### config.mk
export PLATFORM = asap7
export DESIGN_NAME = ctrl_sequencer
export DESIGN_NICKNAME = d
export VERILOG_FILES = /design/src/rtl/cpu_pkg.sv /design/src/rtl/ctrl_sequencer_mem_wait_timer.sv /design/src/rtl/ctrl_sequencer.sv
export SDC_FILE = /design/constraint.sdc
export NUM_CORES = 1
export LEC_CHECK = 0
export BUFFER_PORTS_ARGS = -buffer_cell BUFx2_ASAP7_75t_R
export CORE_ASPECT_RATIO = 1.5
export CORE_MARGIN = 1
export CORE_UTILIZATION = 55
export CORNER = WC
export DETAILED_ROUTE_END_ITERATION = 16
export MAX_ROUTING_LAYER = M5
export PLACE_DENSITY_LB_ADDON = 0.12
export SLEW_MARGIN = 25
export SYNTH_ARGS = -nofsm -noshare
export SYNTH_HDL_FRONTEND = slang
export SYNTH_HIERARCHICAL = 1
export SYNTH_MINIMUM_KEEP_SIZE = 0
export SYNTH_SLANG_ARGS = --single-unit
### constraint.sdc
# times in ps, capacitances in fF
create_clock -name clk1 -period 840 [get_ports clk1]
set_clock_uncertainty 15 [all_clocks]
set_input_delay 42 -clock clk1 [delete_from_list [all_inputs] [get_ports clk1]]
set_output_delay 42 -clock clk1 [all_outputs]
set_load 1 [all_outputs]
### src/rtl/cpu_pkg.sv
// Shared definitions for the control sequencer: control-word field bits,
// the six control-word constants, the 4-bit state encoding and the
// instruction class/subop codes.
package cpu_pkg;

    localparam int CW_BITS = 16;

    // Control-word fields touched by the memory words
    localparam int CWB_EAB_ABUS = 12;  // eab <- abus
    localparam int CWB_PC_ABUS  = 11;  // pc  <- abus
    localparam int CWB_DI_EDB   = 10;  // di  <- edb

    localparam logic [CW_BITS-1:0] CW_NOP   = 16'h0000;
    localparam logic [CW_BITS-1:0] CW_FETCH = 16'h5801;
    localparam logic [CW_BITS-1:0] CW_ALU   = 16'hC1A0;
    localparam logic [CW_BITS-1:0] CW_WB    = 16'h01A0;
    localparam logic [CW_BITS-1:0] CW_MRD   = 16'h1600;
    localparam logic [CW_BITS-1:0] CW_JMP   = 16'h0C00;

    typedef enum logic [3:0] {
        ST_IDLE   = 4'd0,
        ST_FETCH  = 4'd1,
        ST_DECODE = 4'd2,
        ST_ALU    = 4'd3,
        ST_WB     = 4'd4,
        ST_MRD    = 4'd5,
        ST_JMPS   = 4'd6,
        ST_RETIRE = 4'd7,
        ST_HALT   = 4'd8,
        ST_FAULT  = 4'd9
    } state_t;

    // ire[7:6] class; class 11 is the system class, further split by subop
    localparam logic [1:0] CLS_SYS  = 2'b11;
    localparam logic [1:0] SUB_NOP  = 2'b00;
    localparam logic [1:0] SUB_LOAD = 2'b01;
    localparam logic [1:0] SUB_JMP  = 2'b10;
    localparam logic [1:0] SUB_HALT = 2'b11;

    // States that drive a memory request and wait for mem_ack
    function automatic logic is_mem_state(input state_t s);
        return (s == ST_FETCH) || (s == ST_MRD) || (s == ST_JMPS);
    endfunction

endpackage

### src/rtl/ctrl_sequencer_mem_wait_timer.sv
// Memory wait timer: counts cycles spent in a request state without mem_ack.
// Ports:
//   clk1, reset : clock, async active-high reset
//   clr         : clear the count (outside request states, or on ack)
//   en          : count this cycle (in request state, no ack)
//   timeout     : this un-acked cycle is the MEM_TMO-th one
module mem_wait_timer #(
    parameter int MEM_TMO = 15
) (
    input  logic clk1,
    input  logic reset,
    input  logic clr,
    input  logic en,
    output logic timeout
);

    localparam logic [7:0] TMO_LAST = 8'(MEM_TMO - 1);

    logic [7:0] wait_cnt;

    always_ff @(posedge clk1 or posedge reset) begin
        if (reset)
            wait_cnt <= 8'd0;
        else if (clr)
            wait_cnt <= 8'd0;
        else if (en)
            wait_cnt <= wait_cnt + 8'd1;
    end

    // Fires on the cycle whose increment would make wait_cnt reach MEM_TMO,
    // so the FSM leaves after exactly MEM_TMO un-acked cycles. en already
    // excludes mem_ack, which is how an ack on that same cycle wins.
    assign timeout = en && (wait_cnt == TMO_LAST);

endmodule

### src/rtl/ctrl_sequencer.sv
// Microsequencer feeding the datapath execution unit. Decodes ire and issues
// one registered control word per clk1 cycle, running fetch/decode/execute/
// writeback plus the memory req/ack handshake (NOP words while waiting).
// Ports:
//   clk1, reset : clock, async active-high reset
//   run         : start next instruction at a boundary (IDLE/RETIRE)
//   ire         : instruction byte, sampled in DECODE only
//   mem_ack     : memory done with current request
//   cword       : registered control word (value for the state being entered)
//   mem_req     : memory request, held until ack
//   halted      : in HALT
//   fault       : sticky memory timeout
//   state_dbg   : current state encoding
//   instr_cnt   : retired-instruction count, wrapping
module ctrl_sequencer
    import cpu_pkg::*;
#(
    parameter int CW_W    = 16,
    parameter int MEM_TMO = 15,
    parameter int CNT_W   = 16
) (
    input  logic             clk1,
    input  logic             reset,
    input  logic             run,
    input  logic [7:0]       ire,
    input  logic             mem_ack,
    output logic [CW_W-1:0]  cword,
    output logic             mem_req,
    output logic             halted,
    output logic             fault,
    output logic [3:0]       state_dbg,
    output logic [CNT_W-1:0] instr_cnt
);

    state_t          state, state_nxt;
    logic [CW_W-1:0] cw_nxt;
    logic            in_req, tmo;

    // Register fields are consumed by the datapath, not the sequencer
    logic unused_ire;
    assign unused_ire = ^{ire[5:4], ire[1:0]};

    assign in_req = is_mem_state(state);

    mem_wait_timer #(.MEM_TMO(MEM_TMO)) u_timer (
        .clk1    (clk1),
        .reset   (reset),
        .clr     (!in_req || mem_ack),
        .en      (in_req && !mem_ack),
        .timeout (tmo)
    );

    always_ff @(posedge clk1 or posedge reset) begin
        if (reset)
            state <= ST_IDLE;
        else
            state <= state_nxt;
    end

    always_comb begin
        state_nxt = state;
        cw_nxt    = CW_NOP;
        case (state)
            ST_IDLE:   if (run) state_nxt = ST_FETCH;
            ST_FETCH:  if (mem_ack) state_nxt = ST_DECODE;
                       else if (tmo) state_nxt = ST_FAULT;
            ST_DECODE: begin
                if (ire[7:6] != CLS_SYS)
                    state_nxt = ST_ALU;
                else begin
                    case (ire[3:2])
                        SUB_NOP:  state_nxt = ST_RETIRE;
                        SUB_LOAD: state_nxt = ST_MRD;
                        SUB_JMP:  state_nxt = ST_JMPS;
                        default:  state_nxt = ST_HALT;
                    endcase
                end
            end
            ST_ALU:    state_nxt = ST_WB;
            ST_WB:     state_nxt = ST_RETIRE;
            ST_MRD:    if (mem_ack) state_nxt = ST_WB;
                       else if (tmo) state_nxt = ST_FAULT;
            ST_JMPS:   if (mem_ack) state_nxt = ST_RETIRE;
                       else if (tmo) state_nxt = ST_FAULT;
            ST_RETIRE: state_nxt = run ? ST_FETCH : ST_IDLE;
            ST_HALT:   state_nxt = ST_HALT;
            ST_FAULT:  state_nxt = ST_FAULT;
            default:   state_nxt = ST_IDLE;
        endcase

        // Outputs are registered, so select them from the state being entered
        case (state_nxt)
            ST_FETCH: cw_nxt = CW_FETCH;
            ST_ALU:   cw_nxt = CW_ALU;
            ST_WB:    cw_nxt = CW_WB;
            ST_MRD:   cw_nxt = CW_MRD;
            ST_JMPS:  cw_nxt = CW_JMP;
            default:  cw_nxt = CW_NOP;
        endcase
    end

    always_ff @(posedge clk1 or posedge reset) begin
        if (reset) begin
            cword     <= '0;
            mem_req   <= 1'b0;
            halted    <= 1'b0;
            fault     <= 1'b0;
            instr_cnt <= '0;
        end else begin
            cword   <= cw_nxt;
            mem_req <= is_mem_state(state_nxt);
            halted  <= (state_nxt == ST_HALT);
            // FAULT only exits via reset, so this stays set once taken
            fault   <= (state_nxt == ST_FAULT);
            // RETIRE always lasts one cycle: count once on entry
            if (state_nxt == ST_RETIRE)
                instr_cnt <= instr_cnt + 1'b1;
        end
    end

    assign state_dbg = state;

endmodule

=== Word level (Yosys, flattened, before mapping) ===
Cells that the tools add are included.

* Add/subtract/negate cells: 2
* Equal/unequal tests: 21
* Multiplexer cells: 12
* Reductions and logical operators: 12

{| class="wikitable"
|+ Operator list
! kind !! count
|-
| $pmux 16 s5 || 1
|-
| $pmux 4 s10 || 1
|-
| $eq 4x3->1 const B || 8
|-
| $mux 4 || 6
|-
| $add 16x1->16 const B || 1
|-
| $eq 4x4->1 const B || 4
|-
| $mux 8 || 2
|-
| $eq 4x2->1 const B || 3
|-
| $pmux 4 s3 || 1
|-
| $add 8x1->8 const B || 1
|-
| $eq 4x1->1 const B || 2
|-
| $eq 8x4->1 const B || 1
|-
| $logic_or 1x1->1 || 5
|-
| $logic_not 4->1 || 1
|-
| $eq 2x1->1 const B || 1
|-
| $eq 2x2->1 const B || 1
|-
| $logic_and 1x1->1 || 2
|-
| $logic_not 1->1 || 2
|-
| $logic_not 2->1 || 1
|-
| $ne 2x2->1 const B || 1
|-
| $reduce_bool 2->1 || 1
|-
| $mux 1 || 1
|}

* Output and inout bits: 39
* Input bits: 12
* Register bits: 47

=== Longest topological paths before layout ===
* Word-level depth: 11
* Depth in mapped cells: 15

=== Hierarchy ===
Netlist, hierarchy kept.

{| class="wikitable"
|+ By module, submodules not included
! module !! cells each !! instances !! area an instance (µm²) !! sequential area each (µm²)
|-
| ctrl_sequencer || 179 || 1 || 25.559 || 11.751
|-
| mem_wait_timer || 42 || 1 || 6.240 || 3.033
|}

=== Worst setup path before layout ===
Ideal clock, no wire load.

* Kind: register to register
* Start: register state[1], in the netlist state_dbg[1]
* End: register instr_cnt[13]
* Slack: 66.3 ps
* Buffers on the path: 4
* Setup time: 34.2 ps
* Required time: 790.8 ps
* Period minus slack after synthesis: 773.7 ps
* Arrival: 724.5 ps
* Stages on the path, launching flop included: 16
* Cell sequence: DFFASRHQNx1 BUFx4f NOR2x1 AND2x2 OA211x2 BUFx3 AND5x1 AND4x1 NOR2x1 OR4x1 AO31x2 AO22x1 BUFx6f BUFx12f OR3x1 XNOR2x2

* Cells in the longest elaborated chain, start to end: 9
* Elaborated cells on any way between the ends: 21
* Those cells by class: eq/ne (10); mux (6); reduce/logical (5)

{| class="wikitable"
|+ Ends and longest elaborated chain
! item !! line !! RTL
|-
| from (decl) || ctrl_sequencer.sv:35 || <nowiki>state_t state, state_nxt;</nowiki>
|-
| from (signal assigned) || ctrl_sequencer.sv:57 || <nowiki>state <= state_nxt;</nowiki>
|-
| $eq 4x1->1 / $eq 4x3->1 (equally long branches) || cpu_pkg.sv:42 || <nowiki>return (s == ST_FETCH) || (s == ST_MRD) || (s == ST_JMPS);</nowiki>
|-
| $logic_or 1x1->1 || cpu_pkg.sv:42 ||
|-
| $logic_or 1x1->1 (*) || cpu_pkg.sv:42 ||
|-
| $logic_and 1x1->1 (*) || ctrl_sequencer.sv:49 || <nowiki>.en (in_req && !mem_ack),</nowiki>
|-
| $logic_and 1x1->1 (*) || ctrl_sequencer_mem_wait_timer.sv:33 || <nowiki>assign timeout = en && (wait_cnt == TMO_LAST);</nowiki>
|-
| named net tmo || ctrl_sequencer.sv:37 || <nowiki>logic in_req, tmo;</nowiki>
|-
| $mux 4 (*) || ctrl_sequencer.sv:66, ctrl_sequencer.sv:82, ctrl_sequencer.sv:84 ||
|-
| $mux 4, on equally long branches || ctrl_sequencer.sv:83, ctrl_sequencer.sv:65, ctrl_sequencer.sv:81 ||
|-
| $pmux 4 s10 (*) || ctrl_sequencer.sv:63 || <nowiki>case (state)</nowiki>
|-
| $eq 4x3->1 (*) || ctrl_sequencer.sv:116 || <nowiki>if (state_nxt == ST_RETIRE)</nowiki>
|-
| to (signal assigned) || ctrl_sequencer.sv:117 || <nowiki>instr_cnt <= instr_cnt + 1'b1;</nowiki>
|-
| to (decl) || ctrl_sequencer.sv:32 || <nowiki>output logic [CNT_W-1:0] instr_cnt</nowiki>
|}

The timed path passes the listed nets; every way through them passes the cells marked *.
A chain may end at the register's enable or synchronous reset.

=== Worst setup path after layout ===
* Start: register state[0], in the netlist state_dbg[0]
* End: register instr_cnt[6]

Same word-level chain as after synthesis.

==> results.md <==
- The flow ran to the end, and the final reports show no timing, DRC or antenna violations.
- Final hold analysis gives a worst-case slack of 10.4 ps.
- The register clock-pin slew on the reported worst setup and hold paths is 61 ps.
- The first global-routing pass estimated 839 microns of wire.
- The fraction of synthesized cell area taken by the top area cell type is 0.465.
- The power density over cell area is 4220 nW/um^2.
- The post-synthesis share of cell area spent on full adders, half adders and majority gates is 0.
- For this run, global-route usage on M4 was measured as 0.0237.
- Summed over all cells, the static leakage comes to 373 nW.
- The count of cells in the finished layout, fillers not included, comes to 367.
- The number of levels in the clock H-tree is 2.
- After detailed routing, the average wire length per cell comes to 1.35 microns.
- The overall global routing resource usage is 0.0917.
- The slowest library cell on the worst path is DFFASRHQNx1_ASAP7_75t_R.
- The tool flagged a number of max-cap violations equal to 0.
- The synthesized-area fraction occupied by ao, oa, aoi and oai cells is 0.0821.
- The signal on the critical path passes through BUFx2 -> AND2x2 -> OA211x2 -> AND5x1 -> AND4x1 -> NOR2x1 -> OR4x1 -> AO31x2 -> AO22x1 -> OR4x1 -> XNOR2x2.
- For this configuration, the core starts out at a cell density of 0.563.
- TritonCTS built the clock tree.
- The worst setup path is captured at a flop.
- The tree built by TritonCTS fans out to 39 sinks.
- In this run the deepest clock path goes through 2 buffers.
- The remaining antenna violation count after routing is 0.
- VDD sags by at most 0.00107 V.
- Yosys attributes the largest share of cell area to DFFASRHQNx1_ASAP7_75t_R, INVx1_ASAP7_75t_R, XNOR2x1_ASAP7_75t_R.
- The insertion delay to the later sink of the worst-skew pair is 81 ps.
- After global routing, the most crowded layer is M3.
- The number of placed instances, taps included, is 358.
- The final critical-path share of the clock period is 0.923.
- The die area is 92.8 sq um.
- For the pin with the worst max-slew slack, the measured transition is 205 ps.
- The count of inserted antenna diode cells is 0.
- The hold violation count in the final report is 0.
- The number of unique standard cell types used by synthesis is 36.
- The category of the critical setup timing path is flop to flop.
- The number of core rows is 34.
- The fill cell total of the finished layout is 330.
- The post-layout total power is 160 uW.
- Setup repair after global routing left no endpoint under its margin.
- The number of CTS-inserted buffers is 5.
- Cell internal power was estimated by the tool at 89.4 uW.
- The min-delay analysis places its worst path in the category input port to async pin.
- The number of placed I/O pins is 51.
- After detailed placement, the total cell area comes to 37.2 sq um.
- Of the total synthesized cell area, the portion taken by AND, OR, NAND and NOR gates is 0.222.
- The largest total area in the synthesized netlist belongs to DFFASRHQNx1_ASAP7_75t_R.
- The final net count is 311.
- Sorting the synthesized cells by how often they occur yields INVx1_ASAP7_75t_R, DFFASRHQNx1_ASAP7_75t_R, AND2x2_ASAP7_75t_R, BUFx2_ASAP7_75t_R, OR3x1_ASAP7_75t_R.
- Compared with the post-synthesis result, the final layout area differs by 19.0%.
- The congestion estimate from routability-driven global placement came to 0.541.
- The cell with the most instances on the worst path is OR4x1_ASAP7_75t_R.
- The dominant combinational cell family by area after synthesis is simple AND/OR/NAND/NOR gates.
- Of the total synthesized cell area, the portion taken by XOR and XNOR cells is 0.105.
- In this run the mean area of a mapped cell was 0.144 sq um.
- The M2 routing resource usage after global routing is 0.121.
- The share of synthesized registers carrying an async set or reset is 1.00.
- After routing, the total negative slack on setup checks comes to 0 ps.
- INVx1_ASAP7_75t_R is the most common cell in the netlist.
- The post-cts gate resize count is 0.
- After clock tree synthesis, the setup repair step added 0 buffers.
- The mean number of vias per cell is 5.53.
- The DRC violations left is 0.
- Global routing finished with a remaining overflow of 0.
- The clock network fraction of total power is 0.125.
- Data on the critical path is required at its endpoint by 883 ps.
- The number of buffers and inverters on the critical path is 1.
- The pin count of the biggest net entering global routing is 32.
- The root buffer cell is BUFx2_ASAP7_75t_R.
- The die is 11.3 microns tall.
- Measured along the x axis, the die boundary spans 8.21 microns.
- The number of flip-flops and latches in the synthesized netlist is 39.
- The via count of the first global-routing pass came to 2015.
- For this run, the register share of the synthesized area comes to 0.465.
- The port buffer count is 40.
- The largest stage delay on the critical path is 108 ps.
- The worst-case headroom to the max-slew limit is 0.361.
- The wire length after detailed routing is 495 microns.
- For this run, global-route usage on M3 was measured as 0.162.
- The worst setup path is launched from a flop.
- The logic gate share of total power is 0.561.
- The net load switching power is 69.8 uW.
- Hold repair after CTS inserted 2 buffers.
- The cell count after synthesis is 221.
- The top fanout value on the critical path is 17.
- The data arrival time at the worst-slack endpoint is 818 ps.
- The minimum period implied by the final worst setup slack is 776 ps.
- After routing the design area is 37.8 sq um.
- The iteration count of the initial detailed-routing pass is 2.
- The number of max-slew violations in the final report is 0.
- The most used flip-flop cell after synthesis is DFFASRHQNx1_ASAP7_75t_R.
- The highest clock rate is 1.29 GHz.
- The floorplan core area is 56.5 sq um.
- The setup violation total in the final timing report is 0.
- The detailed router placed 2031 vias in this run.
- The total of warnings raised by yosys is 33.
- The switching part of the total power is 0.437.
- The dominant delay contributor by cell family on the critical path is simple AND/OR/NAND/NOR gates.
- The iteration-0 DRC count of the detailed router is 14.
- The sequential share of power is 0.313.
- Detailed placement finished with a half-perimeter wire length of 386 microns.
- The fraction of layout cells with a size suffix above 1 is 0.321.
- The netlist area before placement is 31.8 sq um.
## metrics by stage
stage	util	setup WS, ps
floorplan	-	66.3
global placement	0.658	69.1
detailed placement	0.658	69.7
CTS	0.670	61.9
global route	0.670	40.7
finish	0.670	64.4
## logic make-up after synthesis
| group | after synthesis |
|---|---|
| flops | 39 |
| simple gates | 73 |
| buf+inv | 64 |
| xor+xnor | 20 |
| other cells | 3 |
| compound gates | 22 |
## sequential cells by signal (all words and copies together), names as in the netlist
| name | flops |
|---|---|
| fault | 1 |
| cword | 8 |
| u_timer/wait_cnt | 8 |
| mem_req | 1 |
| state_dbg | 4 |
| instr_cnt | 16 |
| halted | 1 |
## power by group through the flow
stage	registers (mW)	logic [mW]	clock network [mW]
after global placement	0.0510	0.0890	0
after detailed placement	0.0511	0.0898	0
final	0.0500	0.0896	0.0200
after global routing	0.0506	0.0942	0.0213
after CTS	0.0501	0.0901	0.0202
after floorplan	0.0499	0.0842	0
## layout make-up
type,instances,area [sq um],share of cell area
Sequential cell,39,14.8,0.391
Multi-Input combinational cell,115,13.0,0.344
Tap cell,68,1.98,0.0524
Clock inverter,2,0.160,0.00424
Tie cell,45,1.97,0.0520
Inverter,45,2.07,0.0547
Timing Repair Buffer,48,3.50,0.0924
Clock buffer,5,0.365,0.00963
## cell usage in the layout (no fill, tap or decap), drive strengths merged, types with 4 or more instances in the layout
| cell type | n |
|---|---|
| NAND2 | 5 |
| TIELO | 6 |
| OR5 | 5 |
| TIEHI | 39 |
| DFFASRHQN | 39 |
| XNOR2 | 18 |
| INV | 47 |
| AOI21 | 4 |
| OR3 | 12 |
| OAI21 | 4 |
| NOR2 | 7 |
| OR4 | 11 |
| AND2 | 13 |
| AND3 | 9 |
| OA21 | 4 |
| BUF | 53 |
| AND4 | 6 |
## final timing paths
check	start	end	slack [ps]	cells after the start
worst max-delay path	state_dbg[0]	instr_cnt[6]	64	11
worst min-delay path	reset	instr_cnt[2]	10	3
worst max register to register	state_dbg[0]	instr_cnt[6]	64	11
worst min register to register	instr_cnt[15]	instr_cnt[15]	84	2
max in group asynchronous	reset	cword[9]	742	3
min in group clk1	run	state_dbg[0]	12	4
## routing by layer
metal / wire, microns / share of wire
M7: 0 / 0
M3: 272 / 0.55
M2: 163 / 0.33
M5: 31 / 0.063
M6: 0 / 0
M4: 27 / 0.055
## worst min-delay path: stages
cell and delay, ps:
BUFx2_ASAP7_75t_R 23, BUFx2_ASAP7_75t_R 29, INVx2_ASAP7_75t_R 76
(Power assumes the default switching activity.)
